===== src/rtl/ram_arbiter.sv =====
// Round-robin arbiter that shares one RAM port among NREQ cache requesters.
// Holds each grant until RAM reports ACCESS or ERROR, or until the requester withdraws.
module ram_arbiter #(
    parameter int NREQ = 4,
    parameter int AW   = 32,
    parameter int DW   = 32,
    localparam int IW  = (NREQ > 1) ? $clog2(NREQ) : 1
) (
    input  logic               CLK,
    input  logic               nRST,
    input  logic [NREQ-1:0]    req_ren,
    input  logic [NREQ-1:0]    req_wen,
    input  logic [NREQ*AW-1:0] req_addr,
    input  logic [NREQ*DW-1:0] req_store,
    output logic [NREQ-1:0]    req_wait,
    output logic [DW-1:0]      req_load,
    input  logic [1:0]         ramstate,
    input  logic [DW-1:0]      ramload,
    output logic               ramREN,
    output logic               ramWEN,
    output logic [AW-1:0]      ramaddr,
    output logic [DW-1:0]      ramstore,
    output logic               gnt_valid,
    output logic [IW-1:0]      gnt_id,
    output logic               err
);

    localparam logic [1:0] RAM_ACCESS = 2'd2;
    localparam logic [1:0] RAM_ERROR  = 2'd3;

    typedef enum logic {IDLE, GRANT} state_t;

    state_t          state, state_n;
    logic [IW-1:0]   rr_ptr;
    logic [IW-1:0]   pick;
    logic [IW-1:0]   cand;
    logic            found;
    logic            err_n;
    logic [NREQ-1:0] pending;
    logic            gnt_pend;
    logic [AW-1:0]   addr_a  [NREQ];
    logic [DW-1:0]   store_a [NREQ];

    function automatic logic [IW-1:0] wrap_inc(input logic [IW-1:0] v);
        return (v == IW'(NREQ - 1)) ? '0 : v + 1'b1;
    endfunction

    for (genvar i = 0; i < NREQ; i++) begin : g_unpack
        assign addr_a[i]  = req_addr[i*AW +: AW];
        assign store_a[i] = req_store[i*DW +: DW];
    end

    assign pending   = req_ren | req_wen;
    assign gnt_pend  = pending[gnt_id];
    assign gnt_valid = (state == GRANT);
    assign req_load  = ramload;

    // First pending requester at or after rr_ptr, wrapping modulo NREQ.
    always_comb begin
        pick  = '0;
        found = 1'b0;
        cand  = rr_ptr;
        for (int k = 0; k < NREQ; k++) begin
            if (!found && pending[cand]) begin
                pick  = cand;
                found = 1'b1;
            end
            cand = wrap_inc(cand);
        end
    end

    always_comb begin
        state_n  = state;
        ramREN   = 1'b0;
        ramWEN   = 1'b0;
        ramaddr  = '0;
        ramstore = '0;
        req_wait = '1;
        err_n    = 1'b0;
        case (state)
            IDLE: begin
                if (|pending) state_n = GRANT;
            end
            GRANT: begin
                ramaddr  = addr_a[gnt_id];
                ramstore = store_a[gnt_id];
                if (!gnt_pend) begin
                    // Withdrawn requester: abort without touching the RAM.
                    state_n = IDLE;
                end else begin
                    ramWEN = req_wen[gnt_id];
                    ramREN = req_ren[gnt_id] & ~req_wen[gnt_id];
                    if (ramstate == RAM_ACCESS || ramstate == RAM_ERROR) begin
                        req_wait[gnt_id] = 1'b0;
                        state_n          = IDLE;
                        err_n            = (ramstate == RAM_ERROR);
                    end
                end
            end
            default: state_n = IDLE;
        endcase
    end

    always_ff @(posedge CLK or negedge nRST) begin
        if (!nRST) begin
            state  <= IDLE;
            gnt_id <= '0;
            rr_ptr <= '0;
            err    <= 1'b0;
        end else begin
            state <= state_n;
            err   <= err_n;
            if (state == IDLE && found) gnt_id <= pick;
            if (state == GRANT && state_n == IDLE) rr_ptr <= wrap_inc(gnt_id);
        end
    end

endmodule

===== config.mk =====
export PLATFORM = asap7
export DESIGN_NAME = ram_arbiter
export DESIGN_NICKNAME = d
export VERILOG_FILES = /design/src/rtl/ram_arbiter.sv
export SDC_FILE = /design/constraint.sdc
export NUM_CORES = 1
export LEC_CHECK = 0
export BUFFER_PORTS_ARGS = -buffer_cell BUFx3_ASAP7_75t_R
export CAP_MARGIN = 40
export CELL_PAD_IN_SITES_DETAIL_PLACEMENT = 1
export CELL_PAD_IN_SITES_GLOBAL_PLACEMENT = 2
export CORE_ASPECT_RATIO = 1.1
export CORE_UTILIZATION = 18
export CORNER = BC
export DETAILED_ROUTE_END_ITERATION = 16
export PLACE_DENSITY = 0.92
export SLEW_MARGIN = 20
export SYNTH_ARGS = -nofsm -noshare
export SYNTH_HDL_FRONTEND = slang
export SYNTH_SLANG_ARGS = --single-unit

===== constraint.sdc =====
# times in ps, capacitances in fF
create_clock -name CLK -period 240 [get_ports CLK]
set_input_delay 48 -clock CLK [delete_from_list [all_inputs] [get_ports CLK]]
set_output_delay 48 -clock CLK [all_outputs]
set_load 2 [all_outputs]

# --- Word level (Yosys, flattened, before mapping) ---
# Cells that the tools add are included.
word_totals:
  out_inout_bits: 106
  inputBits: 300
  elab_cells: 89
  ff_bits: 6
op_classes:
  addsub: 4
  bitwise_logic: 7
  eq_ne: 6
  order_cmp: 7
  mux: 50
  n_reduce_logical: 11
ops:
  columns: ["op", "count"]
  rows:
  - ["$mux W32", 6]
  - ["$bmux W32 S2", 2]
  - ["$mux W1", 22]
  - ["$mux W2", 8]
  - ["$lt A2 B3 Y1 const B", 5]
  - ["$bmux W1 S2", 7]
  - ["$eq A2 B2 Y1 const B", 6]
  - ["$mux W4", 3]
  - ["$add A2 B1 Y2 const B", 4]
  - ["$logic_and A1 B1 Y1", 6]
  - ["$not A4 Y4", 1]
  - ["$or A4 B4 Y4", 1]
  - ["$reduce_or A4 Y1", 1]
  - ["$ge A3 B3 Y1 const B", 1]
  - ["$logic_not A1 Y1", 3]
  - ["$not A1 Y1", 3]
  - ["$not A2 Y3", 1]
  - ["$demux W1 S2", 1]
  - ["$ge A2 B1 Y1 const B", 1]
  - ["$pmux W1 S2", 1]
  - ["$and A1 B1 Y1", 1]
  - ["$logic_or A1 B1 Y1", 1]

# --- Depth between registers and ports, before layout ---
# Gate-level depths: netlist (run 1).
logic_depth:
  ltp_word: 14
  mapped_depth: 6
  depth_no_buf: 4

# --- Least setup slack after synthesis (run 1) ---
# Ideal clock, no wire load.
synth_path:
  path_type: "reg2out"
  from: "reg gnt_id[0]"
  to: "out req_wait[0]"
  n_path_buf: 1
  stages_incl_launch_ff: 6
  t_required_ps: 192.0
  path_slack_ps: 29.3
  arrival_time_ps: 162.7
  path_cell_list: "DFFASRHQNx1 -> INVx2 -> BUFx4f -> OA211x2 -> NOR2x2 -> OR5x1"
synth_between:
  elab_chain_len: 8
  word_cells_on_any_way: 11
  cone_classes: "order compare: 2; mux: 7; bitwise: 1; reduce/logical: 1"
synth_rtl:
  columns: ["element", "line_no", "rtl"]
  rows:
  - ["start, declared", "24", "output logic [IW-1:0] gnt_id,"]
  - ["start signal, assigned", "113", "if (state == IDLE && found) gnt_id <= pick;"]
  - ["$lt A2 B3 Y1 (not written as such) or $ge A2 B1 Y1 (tied branches)", "94", "req_wait[gnt_id] = 1'b0;"]
  - ["$logic_and A1 B1 Y1 (not written as such)", "94", null]
  - ["$mux W1 (not written as such)", "94", null]
  - ["$demux W1 S2", "94", null]
  - ["$not A4 Y4 (no line)", null, null]
  - ["$mux W4", "93", "if (ramstate == RAM_ACCESS || ramstate == RAM_ERROR) begin"]
  - ["$mux W4 *", "87", "if (!gnt_pend) begin"]
  - ["$mux W4 *", "80", "case (state)"]
  - ["end, declared", "15", "output logic [NREQ-1:0] req_wait,"]
# Mark *: on every way between the ends. The rest lies on a longest branch, timed or not. The select of a mux whose other input is x is not followed.

# --- Final worst setup path (run 1) ---
layout_path:
  from: "reg gnt_id[0]"
  to: "out ramaddr[5]"
layout_between:
  elab_chain_len: 5
layout_rtl:
  columns: ["element", "line_no", "rtl"]
  rows:
  - ["$not A2 Y3 (not written as such)", "85", "ramaddr = addr_a[gnt_id];"]
  - ["$bmux W32 S2", "85", null]
  - ["$mux W32 (not written as such) (2 in a row)", "85", null]
  - ["$mux W32", "80", null]
  - ["end, declared", "21", "output logic [AW-1:0] ramaddr,"]
# Every way passes these cells. The select of a mux whose other input is x is not followed.

==> impl_metrics.py, run 1 <==
metrics = {
    "synthesis": {
        "synth_seq_area_share": 0.04511,
        "netlist_instances": 539,
        "synth_simple_gate_area_share": 0.3913,
        "syn_avg_cell_area_um2": 0.09354,
        "ys_seq_elements": 6,
        "synthMostInstantiatedCell": "AO21x1",
        "yosys-top-cells-area": "AO21x1 23%, AND2x2 23%, OA211x2 16%, OR2x2 12%, BUFx2 11%",
        "netlist_area_um2": 50.42,
        "ys_top_cells_by_count": "132 x AO21x1, 130 x AND2x2, 75 x BUFx2",
        "synth_xor_area_frac": 0.003181,
        "synth_compound_area_frac": 0.4225,
        "synth_area_leader_cell": "AO21x1",
        "synthFlopType": "DFFASRHQNx1",
        "ys_types": 30,
        "synth_comb_area_leader": "compound AO/OA/AOI/OAI gates",
        "synth.top_cell.area_share": 0.2290,
        "postSynth.asyncResetShare": 1.000,
        "synthAdderAreaFrac": 0,
        "ys_warn_count": 1,
    },
    "sta": {
        "period_minus_slack_ps": 269.1,
        "worstMarginPinSlew_ps": 90.02,
        "fin_tns_setup_ps": -1778,
        "finalWorstSetupSlack_ps": -29.11,
        "period_share": 1.121,
        "finalSetupViolCount": 70,
        "whs_ps": 6.921,
        "final_max_slew_viol_count": 0,
        "fmax_ghz": 3.716,
        "rsz0062_at_grt": "yes",
        "hold_viol": 0,
        "skew_ps": 1.023,
        "slew_headroom": 0.7187,
    },
    "pwr": {
        "power_density_nw_per_um2": 37120,
        "p_leak_nw": 68.57,
        "ir_drop_mv": 8.662,
    },
    "routing": {
        "wl_m4_um": 313,
        "detail_route.vias_per_cell": 6.579,
        "m3_length_um": 992,
        "wl_m2_um": 835,
        "num_vias": 6507,
        "drt.antenna.violating_nets": 0,
        "wire_per_inst_um": 2.491,
        "routed_wirelength_mm": 2.464,
        "drt_iter0_drc": 91,
        "dr.pass1.iters": 4,
        "post-route-drc-count": 0,
    },
    "finish": {
        "utilization": 0.3245,
        "diodes": 0,
        "nNetsFinal": 1163,
        "syn2layout_area_growth_pct": 77.15,
        "fin_area_um2": 89.32,
        "drive_above_1_share": 0.7840,
    },
    "grt": {
        "gr-total-overflow": 0,
        "grt_max_degree": 37,
        "globalRouteTotalUtil": 0.08020,
        "grt_pass1_wl_mm": 3.605,
        "grt_pass1_vias": 6553,
    },
    "placed_design": {
        "pre_cts_ws_ps": 1.454,
        "hpwl_mm": 1.902,
        "io_buffers": 341,
        "place.gp.congestion": 0.6061,
        "placed_area_um2": 80.89,
    },
    "die": {
        "die_area_um2": 351.1,
        "start_util": 0.1832,
        "coreArea_um2": 275.3,
        "die_h_um": 19.55,
        "ios": 406,
        "rows": 64,
        "fp.dieW_um": 17.96,
    },
    "worst_setup_path": {
        "crit_type": "flip-flop to primary output",
        "r2r_slack_ps": 38,
        "cp_max_fo": 8,
        "crit_required_ps": 192,
        "ff2ff_path_depth": 8,
        "critical_path.endpoint_type": "primary output",
        "critPathSlowestCell": "DFFASRHQNx1",
        "timing.rr.start": "gnt_id[0]",
        "crit_chain": "BUFx3 -> BUFx12f -> BUFx12f -> AND2x4 -> AO21x1 -> OR2x2 -> OA211x2 -> BUFx3",
        "critPathLaunch": "gnt_id[0]",
        "max_stage_delay_ps": 45,
        "r2r_end": "gnt_valid",
        "startpoint_type": "flip-flop",
        "cp_data_arrival_time_ps": 221,
    },
    "clock_tree": {
        "htree_num_levels": 1,
        "clk_pin_slew_ps": 9,
        "cts_tree": "built",
        "cts_buffers": 3,
        "clk_latency_ps": 34,
        "root_buffer": "BUFx4",
        "cts_hold_buf": 0,
        "ctsLongestPathBuffers": 2,
        "cts.sinks": 6,
    },
    "job": {
        "cap_violations": 0,
    },
    "worst_hold_path": {
        "hold_class": "primary input to asynchronous set/reset pin",
    },
    "status": {
        "status": "complete, but fails checks",
        "violations": "negative setup slack",
    },
}
-- routing by layer --
| layer | part of all wire | global-route usage | vias up |
|---|---|---|---|
| M7 | 0.0016 | 0 | - |
| M6 | 0.0053 | 0.004334 | 4 |
| M5 | 0.12 | 0.05279 | 20 |
| M4 | 0.13 | 0.03418 | 262 |
| M3 | 0.40 | 0.1433 | 495 |
| M2 | 0.34 | 0.1639 | 3245 |
| M1 | - | - | 2481 |
-- power breakdown --
part	total (mW)	leakage (nW)	switching, mW	internal, mW
Clock	0.0440	0.228	0.0144	0.0297
Combinational	3.18	67.6	1.24	1.95
Sequential	0.0905	0.701	0.0260	0.0645
Total	3.32	68.6	1.28	2.04
-- registers in the layout, summed over array words and instances, names as in the netlist --
name / count
gnt_valid: 1
rr_ptr: 2
gnt_id: 2
err: 1
-- area by class of cell --
class	count	area, µm²
Fill cell	1748	186.0
Multi-Input combinational cell	436	42.76
Timing Repair Buffer	397	39.23
Tap cell	128	3.732
Sequential cell	6	2.274
Inverter	12	0.6415
Clock buffer	3	0.3062
Tie cell	6	0.2624
Timing Repair inverter	1	0.1021
-- cell usage in the layout (no fill, tap or decap), types with 2 or more instances in the layout --
master         n
OR5x1          5
TIEHIx1        6
BUFx4          8
DFFASRHQNx1    6
BUFx4f         2
NAND2x1        4
OAI21x1        3
BUFx12f       13
BUFx3        341
OR3x1          4
INVx1         10
AOI211x1       2
AND2x4        27
OR2x2         67
AO221x1        2
BUFx6f        36
AND2x2       103
OR4x1          4
NOR2x1         4
AO21x1       132
OA211x2       69
-- stage by stage --
stage	total power, mW	instances
detailed placement	2.774	957
global placement	2.766	957
global route	3.443	989
finish	3.316	989
CTS	3.237	987
floorplan	2.009	544
-- timing repair --
item | in CTS | in global routing
endpoints found under the hold margin | 0 | 0
setup endpoints to repair | 70 | 70
setup buffers | 15 | 1
gates cloned | 12 | 1
resized for setup | 74 | 29
pin swaps | 20 | 22
-- worst max-delay path: cells and delay by family (launching register included) --
kind | cells | cell delay [ps]
and+or+nand+nor | 2 | 30
DFF | 1 | 45
AOI/OAI and AO/OA | 2 | 41
buffers and inverters | 4 | 66
-- cells by family (layout without fill, tap and decap cells) --
logic type,after synthesis,in the layout
simple gates,222,222
compound gates,213,213
buf+inv,96,413
flops,6,6
other cells,1,6
xor+xnor,1,1
-- how the worst max path moves through the flow --
stage / slack [ps] / cells after the start / endpoint
floorplan: 29 / 5 / req_wait[0]
global placement: 3 / 7 / ramaddr[18]
detailed placement: 1 / 7 / ramaddr[18]
CTS: -26 / 8 / ramstore[21]
global route: -37 / 8 / ramaddr[8]
finish: -29 / 8 / ramaddr[5]
Power figures use the tool's default switching activity.
==> inputs of run 2 (changes only) <==
--- a/config.mk
+++ b/config.mk
@@ -15,3 +15,3 @@
 export DETAILED_ROUTE_END_ITERATION = 16
-export PLACE_DENSITY = 0.92
+export PLACE_DENSITY = 0.84
 export SLEW_MARGIN = 20
--- a/constraint.sdc
+++ b/constraint.sdc
@@ -4,2 +4,2 @@
 set_output_delay 48 -clock CLK [all_outputs]
-set_load 2 [all_outputs]
+set_load 1 [all_outputs]
==> impl_metrics.py, run 2 (same netlist as run 1, synthesis figures left out) <==
metrics = {
    "worst_setup_path": {
        "r2r_end": "rr_ptr[1]",
        "ff2ff_path_depth": 7,
        "crit_type": "flip-flop to primary output",
        "critical_path.endpoint_type": "primary output",
        "crit_required_ps": 192,
        "cp_max_fo": 8,
        "critPathSlowestCell": "DFFASRHQNx1",
        "cp_top_family": "buffers and inverters",
        "r2r_slack_ps": 38,
        "timing.rr.start": "gnt_id[0]",
        "startpoint_type": "flip-flop",
        "path_common_cell": "BUFx3",
        "cp_data_arrival_time_ps": 223,
        "critical_path_buf_inv_count": 4,
        "crit_chain": "BUFx3 -> BUFx6f -> BUFx12f -> AND2x4 -> AO21x1 -> OR2x2 -> OA211x2 -> BUFx3",
        "max_stage_delay_ps": 42,
    },
    "grt": {
        "grt_max_degree": 68,
        "globalRouteTotalUtil": 0.08035,
        "grt_pass1_vias": 6365,
        "grt_pass1_wl_mm": 3.617,
        "gr-total-overflow": 0,
    },
    "sta": {
        "finalWorstSetupSlack_ps": -30.97,
        "slew_headroom": 0.6875,
        "period_share": 1.129,
        "finalSetupViolCount": 70,
        "period_minus_slack_ps": 271.0,
        "final_max_slew_viol_count": 0,
        "fmax_ghz": 3.690,
        "fin_tns_setup_ps": -1697,
        "rsz0062_at_grt": "yes",
        "worstMarginPinSlew_ps": 100.0,
        "skew_ps": 0.5877,
        "hold_viol": 0,
    },
    "clock_tree": {
        "ctsLongestPathBuffers": 2,
        "cts_hold_buf": 0,
        "clk_pin_slew_ps": 9,
        "htree_num_levels": 1,
        "clk_latency_ps": 34,
        "root_buffer": "BUFx4",
        "cts.sinks": 6,
        "cts_tree": "built",
        "cts_buffers": 3,
    },
    "routing": {
        "detail_route.vias_per_cell": 6.517,
        "num_vias": 6406,
        "drt_iter0_drc": 88,
        "routed_wirelength_mm": 2.463,
        "wire_per_inst_um": 2.506,
        "dr.pass1.iters": 3,
        "drt.antenna.violating_nets": 0,
        "post-route-drc-count": 0,
    },
    "finish": {
        "utilization": 0.3198,
        "drive_above_1_share": 0.7825,
        "diodes": 0,
        "syn2layout_area_growth_pct": 74.58,
        "multi_input_area_um2": 43.58,
        "nNetsFinal": 1157,
        "nFillCells": 1745,
        "reg.largest.list": "gnt_id x2, rr_ptr x2",
        "seq_area_um2": 2.274,
        "layout_common_cells": "359 x BUFx3, 132 x AO21x1, 89 x AND2x2",
        "final_common_cell": "BUFx3",
    },
    "status": {
        "violations": "negative setup slack",
        "status": "complete, but fails checks",
    },
    "pwr": {
        "power_switching_share": 0.3720,
        "power_density_nw_per_um2": 34720,
        "internal_power_mw": 1.919,
        "ir_drop_mv": 7.221,
        "p_comb_frac": 0.956,
        "p_clk_frac": 0.015,
        "netSwitchingPower_mw": 1.137,
        "p_leak_nw": 67.73,
        "seqPwrFrac": 0.029,
    },
    "die": {
        "coreArea_um2": 275.3,
        "die_area_um2": 351.1,
        "ios": 406,
        "die_h_um": 19.55,
        "rows": 64,
        "fp.dieW_um": 17.96,
        "start_util": 0.1832,
    },
    "worst_hold_path": {
        "hold_class": "primary input to asynchronous set/reset pin",
    },
    "placed_design": {
        "io_buffers": 341,
        "pre_cts_ws_ps": 5.885,
        "hpwl_mm": 1.957,
        "place.gp.congestion": 0.5815,
    },
    "job": {
        "cap_violations": 0,
    },
}
## run 2: cell types whose count changed in the layout (fill, tap and decap cells not counted), sizes merged
cell | before | now
INV | 13 | 12
BUF | 400 | 395
## run 2: worst max path at each step
stage | from | end | cells past startpoint
floorplan | gnt_id[0] | ramaddr[25] | 6
global placement | gnt_id[0] | ramaddr[13] | 7
detailed placement | gnt_id[0] | ramaddr[16] | 6
CTS | gnt_id[0] | ramstore[21] | 8
global route | gnt_id[0] | ramaddr[6] | 9
finish | gnt_id[0] | ramstore[28] | 8
## run 2: power groups by stage
| stage | sequential [mW] | clock [mW] | combinational (mW) |
|---|---|---|---|
| 2_1_floorplan | 0.0846 | 0 | 1.81 |
| 3_3_place_gp | 0.0928 | 0 | 2.60 |
| 3_5_place_dp | 0.0931 | 0 | 2.61 |
| 4_1_cts | 0.0884 | 0.0443 | 2.93 |
| 5_1_grt | 0.0906 | 0.0467 | 3.05 |
| 6_report | 0.0885 | 0.0445 | 2.92 |
## run 2: repair_timing
| action | 4_1_cts | 5_1_grt |
|---|---|---|
| resized for setup | 69 | 15 |
| setup buffers | 17 | 0 |
| hold endpoints to repair | 0 | 0 |
| endpoints found under the setup margin | 69 | 70 |
| pin swaps | 46 | 28 |
| cloned | 7 | 0 |
## run 2: metrics by stage
stage | hold slack, ps | area (µm²) | std cells | total power, mW
final | 7.496 | 88.02 | 983 | 3.056
after global routing | 6.470 | 88.02 | 983 | 3.190
after CTS | 7.764 | 87.31 | 984 | 3.063
after detailed placement | 46.97 | 81.24 | 957 | 2.701
after global placement | 47.48 | 81.24 | 957 | 2.695
after floorplan | 31.10 | 50.64 | 544 | 1.895
## run 2: area by class of cell
| cell class | count | area share |
|---|---|---|
| inverters | 12 | 0.006957 |
| tie cells | 6 | 0.002982 |
| repair buffers | 392 | 0.4232 |
| well taps | 128 | 0.04241 |
| flip-flops and latches | 6 | 0.02584 |
| multi-input cells | 436 | 0.4951 |
| clock buffers | 3 | 0.003479 |
## run 2: layer usage
layer	vias to the layer above	wire [µm]	share of wire	global-route usage
M4	272	283	0.11	0.03540
M7	-	0	0	0
M3	443	990	0.40	0.1403
M2	3196	859	0.35	0.1650
M5	20	314	0.13	0.05450
M1	2469	-	-	-
M6	6	15	0.0061	0.005417
==> inputs of run 3 (changes only) <==
Settings changed: SKIP_LAST_GASP from default to 1.
==> impl_metrics.py, run 3 (same netlist as run 1, synthesis figures left out) <==
metrics = {
    "status": {
        "status": "complete, but fails checks",
        "violations": "negative setup slack",
    },
    "grt": {
        "grt_max_degree": 68,
        "grt_pass1_vias": 6362,
        "grt_pass1_wl_mm": 3.617,
        "gr-total-overflow": 0,
        "globalRouteTotalUtil": 0.08033,
    },
    "worst_hold_path": {
        "hold_class": "primary input to asynchronous set/reset pin",
    },
    "finish": {
        "syn2layout_area_growth_pct": 74.06,
        "drive_above_1_share": 0.7825,
        "utilization": 0.3188,
        "layout_common_cells": "359 x BUFx3, 132 x AO21x1, 93 x AND2x2",
        "nNetsFinal": 1157,
        "diodes": 0,
        "reg.largest.list": "gnt_id x2, rr_ptr x2",
        "final_common_cell": "BUFx3",
    },
    "routing": {
        "wl_m2_um": 861,
        "dr.pass1.iters": 2,
        "drt_iter0_drc": 85,
        "drt.antenna.violating_nets": 0,
        "routed_wirelength_mm": 2.463,
        "wl_m4_um": 283,
        "wire_per_inst_um": 2.506,
        "num_vias": 6395,
        "m3_length_um": 989,
        "post-route-drc-count": 0,
        "detail_route.vias_per_cell": 6.506,
    },
    "sta": {
        "period_minus_slack_ps": 270.3,
        "fin_tns_setup_ps": -1683,
        "final_max_slew_viol_count": 0,
        "hold_viol": 0,
        "finalWorstSetupSlack_ps": -30.27,
        "worstMarginPinSlew_ps": 92.94,
        "skew_ps": 0.5786,
        "finalSetupViolCount": 70,
        "period_share": 1.126,
        "fmax_ghz": 3.700,
        "slew_headroom": 0.7096,
        "rsz0062_at_grt": "yes",
    },
    "pwr": {
        "netSwitchingPower_mw": 1.135,
        "seqPwrFrac": 0.029,
        "internal_power_mw": 1.913,
        "ir_drop_mv": 7.203,
        "p_clk_frac": 0.015,
        "power_density_nw_per_um2": 34730,
        "power_mw": 3.048,
        "p_comb_frac": 0.956,
        "p_leak_nw": 67.31,
        "power_switching_share": 0.3725,
    },
    "job": {
        "cap_violations": 0,
    },
    "worst_setup_path": {
        "critical_path_buf_inv_count": 4,
        "critical_path.endpoint_type": "primary output",
        "critPathSlowestCell": "DFFASRHQNx1",
        "path_common_cell": "BUFx3",
        "cp_top_family": "buffers and inverters",
        "crit_required_ps": 192,
        "crit_type": "flip-flop to primary output",
        "cp_data_arrival_time_ps": 222,
        "max_stage_delay_ps": 42,
        "crit_chain": "BUFx3 -> BUFx6f -> BUFx12f -> AND2x2 -> AO21x1 -> OR2x2 -> OA211x2 -> BUFx3",
        "startpoint_type": "flip-flop",
        "cp_max_fo": 7,
    },
    "clock_tree": {
        "ctsLongestPathBuffers": 2,
        "cts.sinks": 6,
        "clk_latency_ps": 34,
        "cts_buffers": 3,
        "htree_num_levels": 1,
        "cts_tree": "built",
        "clk_pin_slew_ps": 9,
        "root_buffer": "BUFx4",
    },
    "die": {
        "ios": 406,
        "die_area_um2": 351.1,
        "coreArea_um2": 275.3,
        "die_h_um": 19.55,
        "start_util": 0.1832,
        "fp.dieW_um": 17.96,
        "rows": 64,
    },
    "placed_design": {
        "hpwl_mm": 1.957,
        "place.gp.congestion": 0.5815,
        "pre_cts_ws_ps": 5.885,
        "io_buffers": 341,
    },
}
## run 3: changes by cell type in the layout (fill, tap and decap cells not counted)
cell and delta:
AND2x2 +4, AND2x4 -4, BUFx4f +1, BUFx6f -1
## run 3: timing repair
action / CTS / global route
setup endpoints to repair: 69 / 70
pin swaps: 46 / 20
setup buffers: 17 / 1
hold buffers: 0 / 0
gates cloned: 7 / 0
resized for setup: 67 / 13
## run 3: path summary, 6_finish.rpt
path | start | to | slack (ps) | cells after the start
setup / recovery | gnt_id[0] | ramstore[22] | -30 | 8
hold / removal | nRST | err | 7 | 1
setup reg to reg | gnt_id[0] | rr_ptr[1] | 39 | 7
hold reg to reg | rr_ptr[1] | rr_ptr[1] | 63 | 2
max in group asynchronous | nRST | gnt_id[0] | 222 | 1
min in group CLK | ramstate[0] | err | 23 | 2
## run 3: worst reg2reg max path: stages, from the launching register on
cell	delay, ps
DFFASRHQNx1	42
BUFx3	22
BUFx6f	18
OR3x1	23
OA211x2	32
BUFx3	18
OAI21x1	8
AND4x2	25
## run 3: layout make-up
type	instances	area, µm²
clock buffers	3	0.3062
tie cells	6	0.2624
flip-flops and latches	6	2.274
well taps	128	3.732
fillers	1747	187.5
repair buffers	392	37.22
multi-input cells	436	43.35
inverters	12	0.6124
## run 3: power by group through the flow
stage | Combinational, mW | Sequential [mW] | Clock [mW]
after CTS | 2.93 | 0.0884 | 0.0443
after floorplan | 1.81 | 0.0846 | 0
after global routing | 3.04 | 0.0906 | 0.0467
final | 2.91 | 0.0885 | 0.0446
after detailed placement | 2.61 | 0.0931 | 0
after global placement | 2.60 | 0.0928 | 0
## run 3: per-layer routing
layer | up-vias | GRT usage | share of wire
M5 | 20 | 0.05450 | 0.13
M4 | 272 | 0.03540 | 0.11
M2 | 3190 | 0.1652 | 0.35
M7 | - | 0 | 0
M3 | 438 | 0.1401 | 0.40
M1 | 2469 | - | -
M6 | 6 | 0.005417 | 0.0061
## run 3: stage by stage
stage	instances	cell area, µm²	hold WS, ps
after floorplan	544	50.64	31.10
after global routing	983	87.76	6.470
after global placement	957	81.24	47.48
final	983	87.76	7.195
after CTS	984	87.19	7.764
after detailed placement	957	81.24	46.97
